Note: the PDK is modified. The flow below ran on ASAP7 with modified .lib files, in which the cells' delays, pin capacitances and power were randomly rescaled. The results are therefore not those of the original ASAP7. The other PDK files (.lef, .gds, wire RC) are unchanged.

**src/rtl/decoded_bit_register.sv**
```systemverilog
// decoded_bit_register
// Output-side frame buffer for the semi-parallel SC decoder. Captures the
// hard-decision bits u_hat written one per cycle during a frame, forces
// frozen positions to zero, optionally compacts the K information bits, and
// presents the frame on a valid/ready handshake.
//
// Build option: define DECODED_INFO_EXTRACT_EN to build the EXTRACT state,
// its index/info counters and the info register. Without it, COLLECT goes
// straight to HOLD on decoder_done and info_bits is tied to zero.
module decoded_bit_register #(
  parameter int                  n           = 3,
  parameter int                  K           = 4,
  parameter logic [(2**n)-1:0]   FROZEN_MASK = 8'b0001_0111
) (
  input  logic                clk,
  input  logic                rst_n,
  input  logic                decoder_busy,
  input  logic                decoder_done,
  input  logic                u_hat_wr_en,
  input  logic [n-1:0]        u_hat_address,
  input  logic                u_hat,
  input  logic                dout_ready,
  output logic [(2**n)-1:0]   dout,
  output logic [K-1:0]        info_bits,
  output logic                dout_valid,
  output logic                output_register_ready,
  output logic                overrun
);

  localparam int N = 2**n;

  localparam logic [1:0] S_IDLE    = 2'd0;
  localparam logic [1:0] S_COLLECT = 2'd1;
`ifdef DECODED_INFO_EXTRACT_EN
  localparam logic [1:0] S_EXTRACT = 2'd2;
`endif
  localparam logic [1:0] S_HOLD    = 2'd3;

  logic [1:0]   state;
  logic [N-1:0] u_reg;
  logic         busy_d;
  logic         busy_rise;
  logic         frame_start;
  logic         extract_or_hold;

`ifdef DECODED_INFO_EXTRACT_EN
  localparam int               KPW    = $clog2(K + 1);
  localparam logic [n:0]       I_LAST = (n+1)'(N - 1);
  localparam logic [KPW-1:0]   K_MAX  = KPW'(K);

  logic [n:0]     i_cnt;
  logic [n-1:0]   i_idx;
  logic [KPW-1:0] k_cnt;
  logic [K-1:0]   info_reg;

  // Info pointer advances by one but never past K, so surplus non-frozen
  // positions are skipped rather than wrapping onto earlier info bits.
  function automatic logic [KPW-1:0] k_sat_inc(input logic [KPW-1:0] k);
    if (k >= K_MAX) return K_MAX;
    return k + 1'b1;
  endfunction

  assign i_idx = i_cnt[n-1:0];
`endif

  // A new frame begins on the edge where IDLE samples decoder_busy high.
  assign frame_start = (state == S_IDLE) && decoder_busy;
  assign busy_rise   = decoder_busy && !busy_d;

`ifdef DECODED_INFO_EXTRACT_EN
  assign extract_or_hold = (state == S_EXTRACT) || (state == S_HOLD);
`else
  assign extract_or_hold = (state == S_HOLD);
`endif

  // Frame state machine and extraction counters.
  always_ff @(posedge clk or negedge rst_n) begin
    if (!rst_n) begin
      state <= S_IDLE;
`ifdef DECODED_INFO_EXTRACT_EN
      i_cnt <= '0;
      k_cnt <= '0;
`endif
    end else begin
      case (state)
        S_IDLE: begin
          if (decoder_busy) state <= S_COLLECT;
        end
        S_COLLECT: begin
          if (decoder_done) begin
`ifdef DECODED_INFO_EXTRACT_EN
            state <= S_EXTRACT;
            i_cnt <= '0;
            k_cnt <= '0;
`else
            state <= S_HOLD;
`endif
          end
        end
`ifdef DECODED_INFO_EXTRACT_EN
        S_EXTRACT: begin
          if (!FROZEN_MASK[i_idx]) k_cnt <= k_sat_inc(k_cnt);
          if (i_cnt == I_LAST) state <= S_HOLD;
          else                 i_cnt <= i_cnt + 1'b1;
        end
`endif
        S_HOLD: begin
          if (dout_ready) state <= S_IDLE;
        end
        default: state <= S_IDLE;
      endcase
    end
  end

  // Decided-bit register: cleared at frame start, written only in COLLECT,
  // frozen positions always stored as zero.
  always_ff @(posedge clk or negedge rst_n) begin
    if (!rst_n) begin
      u_reg <= '0;
    end else if (frame_start) begin
      u_reg <= '0;
    end else if ((state == S_COLLECT) && u_hat_wr_en) begin
      u_reg[u_hat_address] <= u_hat & ~FROZEN_MASK[u_hat_address];
    end
  end

`ifdef DECODED_INFO_EXTRACT_EN
  // Info register: compacts non-frozen bits in index order, lowest first.
  always_ff @(posedge clk or negedge rst_n) begin
    if (!rst_n) begin
      info_reg <= '0;
    end else if (frame_start) begin
      info_reg <= '0;
    end else if ((state == S_EXTRACT) && !FROZEN_MASK[i_idx] && (k_cnt < K_MAX)) begin
      for (int j = 0; j < K; j++) begin
        if (k_cnt == KPW'(j)) info_reg[j] <= u_reg[i_idx];
      end
    end
  end

  assign info_bits = info_reg;
`else
  assign info_bits = '0;
`endif

  // Sticky overrun flag: a frame start (busy rising) while still draining.
  always_ff @(posedge clk or negedge rst_n) begin
    if (!rst_n) begin
      busy_d  <= 1'b0;
      overrun <= 1'b0;
    end else begin
      busy_d <= decoder_busy;
      if (busy_rise && extract_or_hold) overrun <= 1'b1;
    end
  end

  assign dout                  = u_reg;
  assign dout_valid            = (state == S_HOLD);
  assign output_register_ready = (state == S_IDLE);

endmodule

```
**config.mk**
```make
export PLATFORM = asap7
export DESIGN_NAME = decoded_bit_register
export DESIGN_NICKNAME = d
export VERILOG_FILES = /design/src/rtl/decoded_bit_register.sv
export SDC_FILE = /design/constraint.sdc
export NUM_CORES = 1
export LEC_CHECK = 0
export BUFFER_PORTS_ARGS = -buffer_cell BUFx4_ASAP7_75t_R
export CORE_MARGIN = 0.5
export CORE_UTILIZATION = 41
export CORNER = WC
export DETAILED_ROUTE_END_ITERATION = 6
export GPL_TIMING_DRIVEN = 0
export HOLD_SLACK_MARGIN = 2.0
export PLACE_DENSITY = 0.77
export SYNTH_ARGS = -nofsm -noshare
export SYNTH_HDL_FRONTEND = slang
export SYNTH_SLANG_ARGS = --single-unit
export WC_NLDM_LIB_FILES = /design/modified/asap7sc7p5t_AO_RVT_SS_nldm_211120.lib /design/modified/asap7sc7p5t_INVBUF_RVT_SS_nldm_220122.lib /design/modified/asap7sc7p5t_OA_RVT_SS_nldm_211120.lib /design/modified/asap7sc7p5t_SIMPLE_RVT_SS_nldm_211120.lib /design/modified/asap7sc7p5t_SEQ_RVT_SS_nldm_220123.lib
```
**constraint.sdc**
```tcl
# times in ps, capacitances in fF
create_clock -name clk -period 314 [get_ports clk]
set_input_delay 31.4 -clock clk [delete_from_list [all_inputs] [get_ports clk]]
set_output_delay 31.4 -clock clk [all_outputs]
set_load 0.5 [all_outputs]
```
**asap7_excerpts/config.mk**
```make
# From asap7/config.mk (excerpt)
# A value set with ?= is a default, which the design's own settings replace.
export DONT_USE_CELLS          = *x1p*_ASAP7* *xp*_ASAP7*
export DONT_USE_CELLS          += SDF* ICG*
export MIN_ROUTING_LAYER       ?= M2
export MIN_CLK_ROUTING_LAYER   ?= M4
export MAX_ROUTING_LAYER       ?= M7
```
**asap7_excerpts/tech.lef**
```lef
# From asap7/lef/asap7_tech_1x_201209.lef (excerpt)
LAYER M2
  TYPE ROUTING ;
  DIRECTION HORIZONTAL ;
  WIDTH 0.018 ;
  PITCH 0.045 0.036 ;
END M2
LAYER M3
  TYPE ROUTING ;
  DIRECTION VERTICAL ;
  PITCH 0.036 ;
  WIDTH 0.018 ;
END M3
LAYER M4
  TYPE ROUTING ;
  DIRECTION HORIZONTAL ;
  PITCH 0.048 ;
  WIDTH 0.024 ;
END M4
LAYER M5
  TYPE ROUTING ;
  DIRECTION VERTICAL ;
  PITCH 0.048 ;
  WIDTH 0.024 ;
END M5
LAYER M6
  TYPE ROUTING ;
  DIRECTION HORIZONTAL ;
  PITCH 0.064 ;
  WIDTH 0.032 ;
END M6
LAYER M7
  TYPE ROUTING ;
  DIRECTION VERTICAL ;
  PITCH 0.064 ;
  WIDTH 0.032 ;
  TYPE ROUTING ;
  DIRECTION VERTICAL ;
END M7
# From asap7/lef/asap7sc7p5t_28_R_1x_220121a.lef (excerpt)
SITE asap7sc7p5t
  CLASS CORE ;
  SIZE 0.054 BY 0.270 ;
END asap7sc7p5t
```
**asap7_excerpts/setRC.tcl**
```tcl
# From asap7/setRC.tcl (excerpt)
# Resistance in kohm and capacitance in fF, per um of wire. Final timing uses extracted values instead.
set_layer_rc -layer M2 -resistance 4.62311E-02 -capacitance 1.84542E-01
set_layer_rc -layer M3 -resistance 3.63251E-02 -capacitance 1.53955E-01
set_layer_rc -layer M4 -resistance 2.03083E-02 -capacitance 1.89434E-01
set_layer_rc -layer M5 -resistance 1.93005E-02 -capacitance 1.71593E-01
set_layer_rc -layer M6 -resistance 1.18619E-02 -capacitance 1.76146E-01
set_layer_rc -layer M7 -resistance 1.25311E-02 -capacitance 1.47030E-01
set_wire_rc -signal -resistance 3.23151E-02 -capacitance 1.73323E-01
set_wire_rc -clock -resistance 5.13971E-02 -capacitance 1.44549E-01
```
**asap7_excerpts/modified/cells.lib**
```liberty
/* modified .lib: these are not the original PDK's values */
/* Excerpt of the modified library that the flow read. It holds, for a selection of cell families,
   the type with the most instances after synthesis (run 1). Some cells of the worst setup path
   after layout (run 1) are included. Some of that path's arcs have their delay table, with only the
   index points near the path's slews and loads. Of an arc's conditions, only those that set its
   delay on the path are kept. The other tables are samples, cut to their first index points. Units
   and nominal conditions, the same in each file, are given once. Other cells, attributes and tables
   are omitted. */
/* /design/modified/asap7sc7p5t_AO_RVT_SS_nldm_211120.lib (modified) */
library (asap7sc7p5t_AO_RVT_SS_nldm_211120) {
  delay_model : table_lookup;
  capacitive_load_unit (1,ff);
  leakage_power_unit : "1pW";
  time_unit : "1ps";
  voltage_unit : "1V";
  input_threshold_pct_fall : 50;
  input_threshold_pct_rise : 50;
  nom_voltage : 0.63;
  output_threshold_pct_fall : 50;
  output_threshold_pct_rise : 50;
  slew_lower_threshold_pct_fall : 10;
  slew_lower_threshold_pct_rise : 10;
  slew_upper_threshold_pct_fall : 90;
  slew_upper_threshold_pct_rise : 90;
  lu_table_template (delay_template_7x7_x1) {
    variable_1 : input_net_transition;
    variable_2 : total_output_net_capacitance;
  }
  cell (AO21x2_ASAP7_75t_R) {
    area : 0.10206;
    pin (Y) {
      direction : output;
      function : "(A1 * A2) + (B)";
      max_capacitance : 92.16;
      timing () {
        related_pin : "B";
        timing_sense : positive_unate;
        timing_type : combinational;
        when : "(!A1 * A2)";
        cell_rise (delay_template_7x7_x1) {
          index_1 ("20, 40");
          index_2 ("1.44, 2.88");
          values ( \
            "23.802, 28.2444", \
            "29.5139, 33.9733" \
          );
        }
      }
    }
    pin (A1) {
      direction : input;
      capacitance : 0.535551;
    }
    pin (A2) {
      direction : input;
      capacitance : 0.550873;
    }
    pin (B) {
      direction : input;
      capacitance : 0.5515;
    }
  }
  cell (AOI211x1_ASAP7_75t_R) {
    area : 0.17496;
    leakage_power () {
      value : 2917.87;
    }
    pin (Y) {
      direction : output;
      function : "(!A1 * !B * !C) + (!A2 * !B * !C)";
      max_capacitance : 46.08;
    }
    pin (A1) {
      direction : input;
      capacitance : 0.79116;
    }
    pin (A2) {
      direction : input;
      capacitance : 0.876576;
    }
    pin (B) {
      direction : input;
      capacitance : 0.852921;
    }
    pin (C) {
      direction : input;
      capacitance : 0.940585;
    }
  }
}
/* /design/modified/asap7sc7p5t_INVBUF_RVT_SS_nldm_220122.lib (modified) */
library (asap7sc7p5t_INVBUF_RVT_SS_nldm_211120) {
  lu_table_template (delay_template_7x7_x1) {
    variable_1 : input_net_transition;
    variable_2 : total_output_net_capacitance;
  }
  power_lut_template (power_template_7x7_x1) {
    variable_1 : input_transition_time;
    variable_2 : total_output_net_capacitance;
  }
  cell (BUFx2_ASAP7_75t_R) {
    area : 0.0729;
    leakage_power () {
      value : 3224.89;
    }
    pin (Y) {
      direction : output;
      function : "A";
      max_capacitance : 92.16;
      internal_power () {
        related_pin : "A";
        rise_power (power_template_7x7_x1) {
          index_1 ("5, 10, 20");
          index_2 ("1.44, 2.88");
          values ( \
            "0.234157, 0.244822", \
            "0.23092, 0.241228", \
            "0.223798, 0.232533" \
          );
        }
      }
    }
    pin (A) {
      direction : input;
      capacitance : 0.643255;
    }
  }
  cell (BUFx3_ASAP7_75t_R) {
    area : 0.08748;
    pin (Y) {
      direction : output;
      function : "A";
      max_capacitance : 92.16;
      timing () {
        related_pin : "A";
        timing_sense : positive_unate;
        timing_type : combinational;
        cell_rise (delay_template_7x7_x1) {
          index_1 ("10, 20, 40");
          index_2 ("2.88, 5.76, 11.52");
          values ( \
            "27.958, 34.8632, 47.8958", \
            "31.8034, 38.6991, 51.7271", \
            "38.7544, 45.619, 58.6378" \
          );
        }
      }
    }
    pin (A) {
      direction : input;
      capacitance : 0.746388;
    }
  }
  cell (INVx1_ASAP7_75t_R) {
    area : 0.04374;
    leakage_power () {
      value : 1336.53;
    }
    pin (Y) {
      direction : output;
      function : "!A";
      max_capacitance : 46.08;
      internal_power () {
        related_pin : "A";
        rise_power (power_template_7x7_x1) {
          index_1 ("5, 10, 20");
          index_2 ("0.72, 1.44, 2.88");
          values ( \
            "0.132312, 0.134355, 0.135807", \
            "0.12853, 0.131441, 0.133153", \
            "0.124196, 0.126209, 0.128354" \
          );
        }
      }
    }
    pin (A) {
      direction : input;
      capacitance : 0.700307;
    }
  }
  cell (INVx2_ASAP7_75t_R) {
    area : 0.05832;
    pin (Y) {
      direction : output;
      function : "!A";
      max_capacitance : 92.16;
      timing () {
        related_pin : "A";
        timing_sense : negative_unate;
        timing_type : combinational;
        cell_rise (delay_template_7x7_x1) {
          index_1 ("80, 160, 320");
          index_2 ("1.44, 2.88");
          values ( \
            "24.9849, 34.5023", \
            "32.7046, 45.6578", \
            "42.3312, 60.2163" \
          );
        }
      }
    }
    pin (A) {
      direction : input;
      capacitance : 1.34233;
    }
  }
}
/* /design/modified/asap7sc7p5t_OA_RVT_SS_nldm_211120.lib (modified) */
library (asap7sc7p5t_OA_RVT_SS_nldm_211120) {
  lu_table_template (delay_template_7x7_x1) {
    variable_1 : input_net_transition;
    variable_2 : total_output_net_capacitance;
  }
  cell (OA211x2_ASAP7_75t_R) {
    area : 0.11664;
    leakage_power () {
      value : 4309.86;
    }
    pin (Y) {
      direction : output;
      function : "(A1 * B * C) + (A2 * B * C)";
      max_capacitance : 92.16;
      timing () {
        related_pin : "A1";
        timing_sense : positive_unate;
        timing_type : combinational;
        cell_rise (delay_template_7x7_x1) {
          index_1 ("5, 10, 20");
          index_2 ("1.44, 2.88");
          values ( \
            "33.2938, 39.0354", \
            "34.5148, 40.2423", \
            "37.1208, 42.865" \
          );
        }
      }
    }
    pin (A1) {
      direction : input;
      capacitance : 0.393691;
    }
    pin (A2) {
      direction : input;
      capacitance : 0.418821;
    }
    pin (B) {
      direction : input;
      capacitance : 0.3175;
    }
    pin (C) {
      direction : input;
      capacitance : 0.326386;
    }
  }
}
/* /design/modified/asap7sc7p5t_SIMPLE_RVT_SS_nldm_211120.lib (modified) */
library (asap7sc7p5t_SIMPLE_RVT_SS_nldm_211120) {
  lu_table_template (delay_template_7x7_x1) {
    variable_1 : input_net_transition;
    variable_2 : total_output_net_capacitance;
  }
  cell (AND4x1_ASAP7_75t_R) {
    area : 0.10206;
    leakage_power () {
      value : 3859.69;
    }
    pin (Y) {
      direction : output;
      function : "(A * B * C * D)";
      max_capacitance : 46.08;
      timing () {
        related_pin : "A";
        timing_sense : positive_unate;
        timing_type : combinational;
        cell_rise (delay_template_7x7_x1) {
          index_1 ("10, 20, 40, 80");
          index_2 ("0.72, 1.44, 2.88");
          values ( \
            "41.0256, 47.6467, 58.8386", \
            "43.4195, 50.0464, 61.2538", \
            "49.3426, 55.894, 66.9897", \
            "59.2671, 66.0386, 77.4026" \
          );
        }
      }
      timing () {
        related_pin : "B";
        timing_sense : positive_unate;
        timing_type : combinational;
        cell_rise (delay_template_7x7_x1) {
          index_1 ("20, 40, 80");
          index_2 ("0.72, 1.44");
          values ( \
            "45.455, 52.1812", \
            "50.3414, 56.9127", \
            "58.7162, 65.5393" \
          );
        }
      }
    }
    pin (A) {
      direction : input;
      capacitance : 0.492224;
    }
    pin (B) {
      direction : input;
      capacitance : 0.454737;
    }
    pin (C) {
      direction : input;
      capacitance : 0.451505;
    }
    pin (D) {
      direction : input;
      capacitance : 0.468568;
    }
  }
  cell (NAND3x1_ASAP7_75t_R) {
    area : 0.16038;
    leakage_power () {
      value : 2716.85;
    }
    pin (Y) {
      direction : output;
      function : "(!A) + (!B) + (!C)";
      max_capacitance : 46.08;
      timing () {
        related_pin : "A";
        timing_sense : negative_unate;
        timing_type : combinational;
        cell_rise (delay_template_7x7_x1) {
          index_1 ("5, 10, 20");
          index_2 ("0.72, 1.44");
          values ( \
            "16.1123, 21.8559", \
            "17.7687, 23.4143", \
            "21.6663, 27.1945" \
          );
        }
      }
    }
    pin (A) {
      direction : input;
      capacitance : 1.09682;
    }
    pin (B) {
      direction : input;
      capacitance : 1.06571;
    }
    pin (C) {
      direction : input;
      capacitance : 1.01854;
    }
  }
  cell (NOR2x1_ASAP7_75t_R) {
    area : 0.08748;
    leakage_power () {
      value : 2015.27;
    }
    pin (Y) {
      direction : output;
      function : "(!A * !B)";
      max_capacitance : 46.08;
      timing () {
        related_pin : "A";
        timing_sense : negative_unate;
        timing_type : combinational;
        cell_rise (delay_template_7x7_x1) {
          index_1 ("5, 10, 20");
          index_2 ("0.72, 1.44, 2.88");
          values ( \
            "16.5942, 22.1278, 33.0743", \
            "18.5364, 24.1111, 35.1025", \
            "21.8986, 27.5149, 38.5733" \
          );
        }
      }
    }
    pin (A) {
      direction : input;
      capacitance : 1.04363;
    }
    pin (B) {
      direction : input;
      capacitance : 1.06078;
    }
  }
  cell (OR5x1_ASAP7_75t_R) {
    area : 0.11664;
    leakage_power () {
      value : 2330.8;
    }
    pin (Y) {
      direction : output;
      function : "(A) + (B) + (C) + (D) + (E)";
      max_capacitance : 46.08;
      timing () {
        related_pin : "A";
        timing_sense : positive_unate;
        timing_type : combinational;
        cell_rise (delay_template_7x7_x1) {
          index_1 ("5, 10");
          index_2 ("0.72, 1.44, 2.88");
          values ( \
            "20.6571, 25.0872, 33.3631", \
            "22.2208, 26.655, 34.9413" \
          );
        }
      }
    }
    pin (A) {
      direction : input;
      capacitance : 0.608653;
    }
    pin (B) {
      direction : input;
      capacitance : 0.547771;
    }
    pin (C) {
      direction : input;
      capacitance : 0.545824;
    }
    pin (D) {
      direction : input;
      capacitance : 0.547437;
    }
    pin (E) {
      direction : input;
      capacitance : 0.594304;
    }
  }
  cell (TIEHIx1_ASAP7_75t_R) {
    area : 0.04374;
    leakage_power () {
      value : 1.99748;
    }
    pin (H) {
      direction : output;
      function : "1";
    }
  }
}
/* /design/modified/asap7sc7p5t_SEQ_RVT_SS_nldm_220123.lib (modified) */
library (asap7sc7p5t_SEQ_RVT_SS_nldm_220123) {
  lu_table_template (delay_template_7x7) {
    variable_1 : input_net_transition;
    variable_2 : total_output_net_capacitance;
  }
  power_lut_template (passive_power_template_7x1) {
    variable_1 : input_transition_time;
  }
  cell (DFFASRHQNx1_ASAP7_75t_R) {
    area : 0.37908;
    leakage_power () {
      value : 5165.66;
    }
    pin (QN) {
      direction : output;
      function : "IQN";
      max_capacitance : 46.08;
      timing () {
        related_pin : "CLK";
        timing_sense : non_unate;
        timing_type : rising_edge;
        cell_fall (delay_template_7x7) {
          index_1 ("20, 40, 80");
          index_2 ("2.88, 5.76, 11.52");
          values ( \
            "134.603, 159.873, 200.072", \
            "143.107, 168.36, 208.602", \
            "156.702, 181.981, 222.229" \
          );
        }
      }
    }
    pin (CLK) {
      direction : input;
      capacitance : 0.572856;
      internal_power () {
        when : "(!D * !RESETN * !SETN * !QN)";
        rise_power (passive_power_template_7x1) {
          index_1 ("5, 10");
          values ( \
            "0.322647, 0.320258" \
          );
        }
      }
    }
    pin (D) {
      direction : input;
      capacitance : 0.696711;
    }
    pin (RESETN) {
      direction : input;
      capacitance : 0.929313;
    }
    pin (SETN) {
      direction : input;
      capacitance : 1.35486;
    }
    ff (IQN,IQNN) {
      clear : "!SETN";
      clocked_on : "CLK";
      next_state : "!D";
      preset : "!RESETN";
    }
  }
}
```
Results with the modified .lib:
### Word-level counts from Yosys, hierarchy flattened

Memory sizes are Yosys's and may differ from the RTL's.
Cells that the tools add are included.

| word-level totals | value |
|---|---|
| register bits | 12 |
| memory bits (read-only) | 8 |
| output and inout bits | 15 |
| logic and storage cells | 33 |
| memories | 1 |

| operators by class | value |
|---|---|
| order comparisons | 2 |
| equal/unequal tests | 5 |
| muxes and demuxes | 10 |
| bitwise logic cells | 2 |
| reductions and logical operators | 9 |

Memory list:

| memory | depth | width | rd ports | clocked after memory_dff | wr ports | RTL line | text |
|---|---|---|---|---|---|---|---|
| (no name shown) | 8 | 1 | 1 | 0 | 0 | 123 | `u_reg[u_hat_address] <= u_hat & ~FROZEN_MASK[u_hat_address];` |

Operators with widths:

| operator | count |
|---|---|
| $mux W8 | 2 |
| $bwmux W8 | 1 |
| $mux W2 | 3 |
| $ne A2 B2 Y1 const B | 3 |
| $pmux W2 S3 | 1 |
| $logic_and A1 B1 Y1 | 5 |
| $lt A3 B4 Y1 const B | 1 |
| $demux W1 S3 | 1 |
| $ge A3 B1 Y1 const B | 1 |
| $reduce_and A3 Y1 | 1 |
| $eq A2 B1 Y1 const B | 1 |
| $eq A2 B2 Y1 const B | 1 |
| $logic_not A2 Y1 | 1 |
| $mux W1 | 2 |
| $reduce_bool A2 Y1 | 1 |
| $and A1 B1 Y1 | 1 |
| $logic_not A1 Y1 | 1 |
| $not A1 Y1 | 1 |

### Depth between registers and ports, before layout

Gate-level depths: netlist (run 1).

| depth | value |
|---|---|
| depth in word-level cells | 7 |
| depth in mapped cells | 5 |
| gate-level depth less buffers | 4 |

### Least setup slack after synthesis (run 1)

No wires, ideal clock.

| timing path | value |
|---|---|
| path type | register -> register |
| from | register state[0] |
| to | register u_reg[5] (netlist: dout[5]) |
| library setup time | 41.4 ps |
| data arrival time | 317.2 ps |
| required time | 272.6 ps |
| path slack | -44.6 ps |
| cell stages (with the launch flop) | 6 |
| buffers on the path | 1 |
| path through | DFFASRHQNx1 -> INVx2 -> AND4x1 -> BUFx3 -> AND4x1 -> AO21x2 |

| on the way | value |
|---|---|
| longest elaborated chain between the ends | 3 |

Ends and longest elaborated chain:

| what | RTL line | text |
|---|---|---|
| start, declared | 39 | `logic [1:0] state;` |
| start signal, assigned | 79 | `state <= S_IDLE;` |
| start signal, assigned | 87 | `if (decoder_busy) state <= S_COLLECT;` |
| start signal, assigned | 96 | `state <= S_HOLD;` |
| $eq A2 B1 Y1 / $logic_not A2 Y1 (equally long branches) | 122, 67 |  |
| $logic_and A1 B1 Y1 (on tied branches) | 122, 67 |  |
| $reduce_bool A2 Y1 (no line) / $mux W8 (equally long branches) | -- |  |
| end signal, assigned by index | 123 |  |
| end, declared | 40 | `logic [N-1:0] u_reg;` |

Parallel ways exist; a longest one is shown, timed or not.
A chain may end at the register's enable or synchronous reset.

### Worst setup path after layout (run 1)

Same ends and word-level chain as after synthesis.

### Cells and area after synthesis (run 1), for the excerpt's cell types

Instances and area:

| cell | count | area of all instances (um2) |
|---|---|---|
| INVx1 | 11 | 0.481 |
| BUFx2 | 9 | 0.656 |
| DFFASRHQNx1 | 8 | 3.033 |
| AND4x1 | 4 | 0.408 |
| NAND3x1 | 3 | 0.481 |
| AOI211x1 | 2 | 0.350 |
| NOR2x1 | 2 | 0.175 |
| OA211x2 | 1 | 0.117 |
| OR5x1 | 1 | 0.117 |
| AO21x2 | 1 | 0.102 |
| BUFx3 | 1 | 0.087 |
| INVx2 | 1 | 0.058 |
| TIEHIx1 | 1 | 0.044 |
| other types (8) | 12 | 1.050 |
| all cells | 57 | 7.159 |

### Cell delays on the worst setup path of the routed design (run 1)

Extracted parasitics: loads include the wires, and delays are computed at the effective capacitance, not at the whole load.

| launch | value |
|---|---|
| path type | register -> register |
| launch clock arrival | 59.6 ps |

Arc by arc:

| cell | pins | transitions | input wire delay (ps) | slew at the input (ps) | fanout | load (fF) | cell delay (ps) | arrival at the output (ps) |
|---|---|---|---|---|---|---|---|---|
| DFFASRHQNx1 | CLK to QN | rise to fall | 0.0 | 27.6 | 4 | 3.83 | 145.9 | 205.5 |
| INVx2 | A to Y | fall to rise | 0.5 | 87.3 | 2 | 1.28 | 24.6 | 230.6 |
| AND4x1 | B to Y | rise to rise | 0.1 | 30.2 | 1 | 0.85 | 49.1 | 279.8 |
| BUFx3 | A to Y | rise to rise | 0.1 | 26.8 | 6 | 4.74 | 38.5 | 318.3 |
| AND4x1 | A to Y | rise to rise | 0.2 | 30.5 | 1 | 0.63 | 45.7 | 364.2 |
| AO21x2 | B to Y | rise to rise | 0.0 | 21.8 | 1 | 0.77 | 22.2 | 386.5 |

| at the end point | value |
|---|---|
| data arrival time | 386.5 ps |
| required time | 338.6 ps |
| path slack | -47.9 ps |

Results with the modified .lib:
==> results.md, run 1 <==
- Status: complete, but fails checks
- Failing checks: negative setup slack
- Max-cap violation count: 0
- Final hold vios: 0
- H-tree Lvls: 1
- Place WS: -60.0 ps
- PD cells: 14200 nW/um^2
- WL final: 115 um
- DRC viols: 0
- Yosys warnings: 1
- Rows: 15
- Largest net degree at the start of global routing: 9
- Min-delay src: dout_ready
- Cts bufs inserted: 3
- Share of post-route cells with drive strength above 1: 44.9%
- DIE HEIGHT: 5.18 um
- Crit path kind: register to register
- RSZ-0062 raised after global routing: true
- Final critical-path required period: 362 ps
- Fmax: 2.76 GHz
- Synth top cells by count: INVx1, BUFx2, DFFASRHQNx1
- Final TNS setup: -196 ps
- Syn avg cell area: 0.126 um^2
- Slew Limit Fails: 0
- Final Wtd Congestion: 0.500
- Most used flip-flop cell after synthesis: DFFASRHQNx1
- Endpoint class of the critical path: register
- Initial core utilization: 43.1%
- CTS root buf: BUFx2
- Nets: 110
- Critical path required time: 339 ps
- Startpoint Class: register
- Clock insertion delay at the later pin of the skew report: 60 ps
- Clock Path Buffers: 2
- DIE AREA: 26.8 um^2
- HPWL Detailed: 95.3 um
- Flops & latches, synth: 8
- Area contributors post-synth: DFFASRHQNx1, BUFx2, INVx1
- Pre-Repair DR Iteration Count: 2
- Iter 0 DRT Violations: 9
- Worst-path maximum fanout: 6
- Grt ovf: 0
- Final Cycle Share: 115%
- Clk sink count: 8
- Rel. slew slack: 68.3%
- CTS tree: built
- Share of the synthesized area in the top cell type: 42.4%
- Synth Instances: 57
- Die width: 5.18 um
- Static Leak: 0.227 uW
- Drt wl/cell: 0.898 um
- Sequential area share after synthesis: 42.4%
- Worst-path clk slew: 28 ps
- Final setup viols: 6
- Drt via density: 4.48
- Slew @ Worst Pin: 101 ps
- I/O pins: 25
- # port buffers: 16
- Hold crit path type: primary input to register
- Worst setup path startpoint: state[0]$_DFFE_PN0P_
- Count leader, synth: INVx1
- Worst path arrival time: 387 ps
- Remaining antenna violation count after routing: 0
- Maximum vdd drop: 3920 uV
- Fin Hold WS: 5.15 ps
- Synth area leader: DFFASRHQNx1
- Global-route wire length before repair: 200 um
- Post-layout power: 159 uW
- Fin Clk Skew: 3.77 ps
- Antenna Cells: 0
- Post-Syn Area: 7.16 um^2
- Core ar.: 16.6 um^2
- Yosys cell types: 21
- Total GRT Usage: 5.70%
- Vias in the first global route: 568
- RR Startpoint: state[0]$_DFFE_PN0P_
- Via count: 574
- Post-synth ARST share: 100%
- Synth-to-layout area growth: 55.8%
- Slack of the critical path: -47.9 ps
-- layout by cell type, fill, tap and decap left out, types with 2 or more instances in the layout --
cell type	count
NAND2x1	3
AND2x2	2
DFFASRHQNx1	8
TIELOx1	8
AND4x1	4
BUFx3	2
BUFx2	19
INVx1	11
TIEHIx1	8
NOR2x1	2
AO21x1	2
AOI211x1	2
BUFx4	14
NAND3x1	3
-- what timing repair did --
action	in CTS	in global routing
resized for setup	4	0
setup endpoints to repair	6	7
endpoints found under the hold margin	9	0
pin swaps	4	2
setup buffers	3	3
hold buffers	3	0
-- sequential cells by signal, indices dropped and copies added, names as in the netlist --
name and count:
state 2, dout 4, overrun 1, busy_d 1
-- critical path: stages, from the launching register on --
cell and delay (ps):
DFFASRHQNx1 146, INVx2 25, AND4x1 49, BUFx3 38
AND4x1 46, AO21x2 22
-- path summary, 6_finish.rpt --
kind / to / slack [ps] / cells after the start
hold / removal: state[0]$_DFFE_PN0P_ / 5 / 3
setup / recovery: dout[5]$_DFFE_PN0P_ / -48 / 5
hold reg to reg: dout[3]$_DFFE_PN0P_ / 107 / 1
setup reg to reg: dout[5]$_DFFE_PN0P_ / -48 / 5
min in group asynchronous: dout[5]$_DFFE_PN0P_ / 19 / 3
max in group asynchronous: dout[6]$_DFFE_PN0P_ / 268 / 3
-- kinds of logic after synthesis --
kind of cell / Yosys count / synth area share, %
AND/OR/NAND/NOR: 17 / 25.1
AO/OA/AOI/OAI: 8 / 13.4
flip-flops: 8 / 42.4
other: 2 / 1.22
buffers and inverters: 22 / 17.9
-- cell type report --
| cell class | count | area [um^2] |
|---|---|---|
| Fill cell | 106 | 5.47 |
| Sequential cell | 8 | 3.03 |
| Multi-Input combinational cell | 25 | 2.76 |
| Timing Repair Buffer | 25 | 2.36 |
| Tap cell | 30 | 0.875 |
| Tie cell | 16 | 0.700 |
| Buffer | 9 | 0.671 |
| Inverter | 12 | 0.539 |
| Clock buffer | 3 | 0.219 |
-- stage by stage --
step | util (%) | instances | instance area, um^2
6_report | 67.1 | 128 | 11.2
5_1_grt | 67.1 | 128 | 11.2
4_1_cts | 66.3 | 126 | 11.0
3_5_place_dp | 61.8 | 117 | 10.3
3_3_place_gp | 61.8 | 117 | 10.3
2_1_floorplan | - | 71 | 7.77
-- power breakdown --
group          internal (uW)  total [uW]  switching (uW)
sequential              49.4        57.1            7.71
combinational           56.8        79.2            22.2
clock                   13.0        22.3            9.23
-- metal layers --
| layer | wire (um) | GRT usage (%) |
|---|---|---|
| M5 | 6 | 3.61 |
| M2 | 43 | 11.6 |
| M6 | 0 | 0 |
| M4 | 10 | 2.06 |
| M3 | 55 | 10.9 |
| M7 | 0 | 0 |
No activity file was read; power rests on OpenSTA's default activity.
==> inputs of run 2 (changes only) <==
--- a/config.mk
+++ b/config.mk
@@ -13,6 +13,7 @@
 export GPL_TIMING_DRIVEN = 0
 export HOLD_SLACK_MARGIN = 2.0
 export PLACE_DENSITY = 0.77
+export REMOVE_ABC_BUFFERS = 1
 export SYNTH_ARGS = -nofsm -noshare
 export SYNTH_HDL_FRONTEND = slang
 export SYNTH_SLANG_ARGS = --single-unit
Results with the modified .lib:
==> run 2 against run 1 <==
  * The run still ends with negative setup slack unresolved
  * Count of clock-buffer cells in the layout is the same
  * Critical path depth decreased by 2
  * Clock power about the same
  * Cell area down 5.0%
  * Critical path type is now register to primary output
  * Utilization fell by 3.3 points
  * Routed wire length increased by 3.5%
  * First-iteration DRC count fell by 100%
  * Combinational power grew 4.9%
==> results.md, run 2 (same netlist as run 1, synthesis figures left out) <==
- Worst-path maximum fanout: 3
- Leading cell types in the layout, fill and taps excluded: BUFx4, INVx1, BUFx2
- Slew Limit Fails: 0
- Crit-path max cell delay: 140 ps
- Maximum vdd drop: 4580 uV
- Sw Pwr: 40.7 uW
- Cells after DPL: 107
- Worst setup path startpoint: state[0]$_DFFE_PN0P_
- H-tree Lvls: 1
- Synth-to-layout area growth: 48.1%
- Clock insertion delay at the later pin of the skew report: 60 ps
- Final Core Density: 63.8%
- Share of post-route cells with drive strength above 1: 42.0%
- Nets: 100
- Clk pwr share: 14.0%
- HPWL Detailed: 89.6 um
- Min-delay src: dout_ready
- Max reg flops: 4
- Seq pwr share: 34.1%
- Drt via density: 4.59
- Static Leak: 0.201 uW
- Startpoint Class: register
- Min-Delay Endpoint: state[0]$_DFFE_PN0P_
- Drt wl/cell: 1.01 um
- Final Wtd Congestion: 0.472
- Cts bufs inserted: 3
- Fin Clk Skew: 3.77 ps
- Critical path required time: 283 ps
- DIE HEIGHT: 5.18 um
- DRC viols: 0
- WL final: 119 um
- Final Non-Filler Cells: 118
- Worst path arrival time: 311 ps
- Grt ovf: 0
- Final setup viols: 6
- Fillers: 107
- Critical path, cell by cell: BUFx3 > AND2x4 > BUFx6f
- Via count: 542
- Core ar.: 16.6 um^2
- Remaining antenna violation count after routing: 0
- Fmax: 2.92 GHz
- Combinational share of power: 51.8%
- Slew @ Worst Pin: 82.4 ps
- Commonest non-fill, non-tap cell in the layout: BUFx4
- Failing checks: negative setup slack
- R2R setup slack: -27 ps
- Delay-heaviest family, CP: flip-flops
- CTS root buf: BUFx2
- I/O pins: 25
- CTS tree: built
- Fin Hold WS: 4.19 ps
- Pre-Repair DR Iteration Count: 1
- Hold path cells: 3
- Largest net degree at the start of global routing: 9
- Switching Fraction: 25.4%
- Int Pwr: 119 uW
- Final critical-path required period: 342 ps
- Clk sink count: 8
- Clock Path Buffers: 2
- Crit path kind: register to primary output
- Final Cycle Share: 109%
- Rel. slew slack: 74.3%
- Status: complete, but fails checks
- Max-cap violation count: 0
- # port buffers: 16
- DIE AREA: 26.8 um^2
- Total GRT Usage: 6.21%
- PD cells: 15100 nW/um^2
- Rows: 15
- Placed inst area: 9.54 um^2
- Slack of the critical path: -28.3 ps
- Global-route wire length before repair: 204 um
- Critical path buffer and inverter count: 2
- Vias in the first global route: 542
- Reg2reg end: dout[5]$_DFFE_PN0P_
- Slowest-stage cell, CP: DFFASRHQNx1
- Endpoint class of the critical path: primary output
- Die width: 5.18 um
- Iter 0 DRT Violations: 0
- Initial core utilization: 43.1%
- Final hold vios: 0
- R2R depth: 4
- RSZ-0062 raised after global routing: true
- Antenna Cells: 0
- Worst-path clk slew: 28 ps
- Post-route cell area: 10.6 um^2
- Hold crit path type: primary input to register
- RR Startpoint: state[0]$_DFFE_PN0P_
## run 2: worst max path at each step
stage / endpoint / slack, ps / cells after the start
2_1_floorplan: dout[5]$_DFFE_PN0P_ / -43 / 4
3_3_place_gp: dout[5]$_DFFE_PN0P_ / -57 / 4
3_5_place_dp: dout[5]$_DFFE_PN0P_ / -61 / 4
4_1_cts: output_register_ready / -27 / 3
5_1_grt: output_register_ready / -34 / 3
6_report: output_register_ready / -28 / 3
## run 2: area by class of cell
cell class	count	area [um^2]	share of cell area, %
Tie cell	16	0.700	6.60
Multi-Input combinational cell	25	2.89	27.2
Timing Repair Buffer	24	2.33	22.0
Inverter	12	0.554	5.23
Tap cell	30	0.875	8.25
Clock buffer	3	0.219	2.06
Sequential cell	8	3.03	28.6
## run 2: what timing repair did
action / in CTS / in global routing
hold endpoints to repair: 9 / 0
setup endpoints to repair: 6 / 6
hold buffers: 3 / 0
cloned: 0 / 0
setup buffers: 4 / 1
gates resized for setup: 7 / 1
pin swaps: 3 / 2
## run 2: per-layer routing
metal  routed length (um)  track usage, %
M2                     43            12.7
M3                     57            10.8
M4                      8            2.06
M5                      9            5.58
M6                      0               0
M7                      0               0
## run 2: per-stage QoR
stage / setup WS, ps / total power, uW / TNS, ps
detailed placement: -60.7 / 117 / -168
finish: -28.3 / 160 / -95.6
CTS: -27.5 / 158 / -99.9
floorplan: -42.8 / 87.1 / -90.7
global placement: -57.0 / 116 / -149
global route: -33.9 / 165 / -144
## run 2: power groups by stage
stage / logic [uW] / registers (uW) / clock network [uW]
global placement: 57.5 / 58.3 / 0
floorplan: 29.9 / 57.3 / 0
detailed placement: 58.1 / 58.6 / 0
global route: 86.4 / 55.2 / 23.5
finish: 83.1 / 54.7 / 22.5
CTS: 80.4 / 54.7 / 22.7
## run 2: worst min-delay path, stage by stage
cell and delay [ps]:
BUFx4 29, INVx1 10, AO21x1 25
==> inputs of run 3 (changes only) <==
--- a/config.mk
+++ b/config.mk
@@ -10,9 +10,10 @@
 export CORE_UTILIZATION = 41
 export CORNER = WC
 export DETAILED_ROUTE_END_ITERATION = 6
+export GPL_ROUTABILITY_DRIVEN = 0
 export GPL_TIMING_DRIVEN = 0
 export HOLD_SLACK_MARGIN = 2.0
-export PLACE_DENSITY = 0.77
+export PLACE_DENSITY = 0.74
 export REMOVE_ABC_BUFFERS = 1
 export SYNTH_ARGS = -nofsm -noshare
 export SYNTH_HDL_FRONTEND = slang
Results with the modified .lib:
==> run 3 against run 2 <==
  * The flow still finishes with violations (negative setup slack)
  * Worst setup slack gained 2.4 ps
  * Critical path depth grew 1
  * Fmax grew 0.71%
  * Cell count grew 0.85%
  * Sequential power shrank 1%
  * Utilization grew 0.18 points
  * Sequential share of layout area shrank 0.078 points
  * Routed wire length shrank 5.9%
  * Global-route usage shrank 0.12 points
  * Total power shrank 2.8%
==> results.md, run 3 (same netlist as run 1, synthesis figures left out) <==
- Status: complete, but fails checks
- Failing checks: negative setup slack
- Hold path cells: 2
- Reg area: 3.03 um^2
- Largest net degree at the start of global routing: 9
- Vias in the first global route: 565
- Startpoint Class: register
- R2R setup slack: -26 ps
- Multi-input logic area: 2.89 um^2
- Slew @ Worst Pin: 77.1 ps
- Min-Delay Endpoint: busy_d$_DFF_PN0_
- Max reg flops: 4
- Share of post-route cells with drive strength above 1: 41.6%
- Cts bufs inserted: 3
- Clk sink count: 8
- Fmax: 2.94 GHz
- Placed inst area: 9.54 um^2
- RR Startpoint: state[0]$_DFFE_PN0P_
- Final setup viols: 5
- Worst-path clk slew: 28 ps
- PD cells: 14700 nW/um^2
- Delay-heaviest family, CP: flip-flops
- R2R depth: 4
- Pre-Repair DR Iteration Count: 2
- Slew Limit Fails: 0
- Commonest non-fill, non-tap cell in the layout: BUFx4
- Remaining antenna violation count after routing: 0
- Reg2reg end: dout[6]$_DFFE_PN0P_
- Grt ovf: 0
- Int Pwr: 116 uW
- CTS tree: built
- Min-delay src: decoder_busy
- Static Leak: 0.201 uW
- Final hold vios: 0
- Final Cycle Share: 108%
- Combinational share of power: 51.0%
- WL final: 112 um
- CTS root buf: BUFx2
- Drt wl/cell: 0.941 um
- Critical path, cell by cell: BUFx3 > OR5x1 > OR2x2 > AOI21x1
- Fillers: 98
- Synth-to-layout area growth: 48.5%
- Clock Path Buffers: 2
- Rel. slew slack: 75.9%
- Slack of the critical path: -25.9 ps
- RSZ-0062 raised after global routing: true
- Post-layout power: 156 uW
- Place WS: -62.2 ps
- Critical path required time: 336 ps
- Clock insertion delay at the later pin of the skew report: 60 ps
- HPWL Detailed: 87.9 um
- DIE AREA: 26.8 um^2
- Critical path buffer and inverter count: 1
- # port buffers: 16
- Crit path kind: register to register
- Global-route wire length before repair: 205 um
- Fin Hold WS: 8.82 ps
- DRC viols: 0
- H-tree Lvls: 1
- Worst path arrival time: 362 ps
- Slowest-stage cell, CP: DFFASRHQNx1
- Final critical-path required period: 340 ps
- Rows: 15
- Worst-path maximum fanout: 4
- Maximum vdd drop: 3980 uV
- Initial core utilization: 43.1%
- Post-route cell area: 10.6 um^2
- Hold crit path type: primary input to register
- Die width: 5.18 um
- Fin Clk Skew: 4.51 ps
- Endpoint class of the critical path: register
- Seq pwr share: 34.7%
- Clk pwr share: 14.3%
- Antenna Cells: 0
- Core ar.: 16.6 um^2
- Max-cap violation count: 0
- Leading cell types in the layout, fill and taps excluded: BUFx4, INVx1, BUFx2
- Iter 0 DRT Violations: 1
- I/O pins: 25
- Total GRT Usage: 6.09%
- Sw Pwr: 39.8 uW
- Via count: 551
- Crit-path max cell delay: 133 ps
- Nets: 101
- DIE HEIGHT: 5.18 um
- Switching Fraction: 25.6%
- Drt via density: 4.63
==> run 3: cell types whose count changed in the layout (fill, tap and decap cells not counted), sizes merged <==
cell,delta
BUF,+1
==> run 3: worst max-delay path by stage <==
stage	start	to	slack (ps)	depth (start not counted)
after detailed placement	state[0]$_DFFE_PN0P_	dout[5]$_DFFE_PN0P_	-62	4
after global routing	state[0]$_DFFE_PN0P_	dout[6]$_DFFE_PN0P_	-32	4
after global placement	state[0]$_DFFE_PN0P_	dout[5]$_DFFE_PN0P_	-58	4
final	state[0]$_DFFE_PN0P_	dout[6]$_DFFE_PN0P_	-26	4
after floorplan	state[0]$_DFFE_PN0P_	dout[5]$_DFFE_PN0P_	-43	4
after CTS	state[0]$_DFFE_PN0P_	dout[6]$_DFFE_PN0P_	-26	4
==> run 3: layout make-up <==
cell class / count / share of cell area (%)
well taps: 30 / 8.23
tie cells: 16 / 6.58
multi-input cells: 25 / 27.2
repair buffers: 25 / 22.4
inverters: 12 / 5.08
clock buffers: 3 / 2.06
flip-flops and latches: 8 / 28.5
==> run 3: repair_timing <==
item                                    in CTS  in global routing
setup buffers                                5                  0
endpoints found under the setup margin       6                  6
hold endpoints to repair                     9                  1
pin swaps                                    6                  2
hold buffers                                 3                  1
resized for setup                            5                  1
==> run 3: power groups by stage <==
stage | clock [uW] | combinational [uW] | sequential (uW)
floorplan | 0 | 29.9 | 57.3
detailed placement | 0 | 58.1 | 58.5
global placement | 0 | 57.5 | 58.4
finish | 22.3 | 79.4 | 54.1
global route | 23.7 | 82.5 | 54.6
CTS | 22.6 | 77.5 | 54.2
==> run 3: per-layer routing <==
| metal | global-route usage (%) | vias to the layer above | wire, um |
|---|---|---|---|
| M1 | - | 221 | - |
| M2 | 11.6 | 282 | 42 |
| M3 | 10.4 | 30 | 51 |
| M4 | 2.69 | 18 | 8 |
| M5 | 5.91 | 0 | 11 |
| M6 | 0 | 0 | 0 |
| M7 | 0 | - | 0 |
==> run 3: stage by stage <==
step | util [%] | cells | TNS (ps)
after global routing | 63.9 | 119 | -138
after CTS | 63.2 | 118 | -93.2
after floorplan | - | 61 | -90.7
final | 63.9 | 119 | -88.3
after detailed placement | 57.4 | 107 | -171
after global placement | 57.4 | 107 | -155
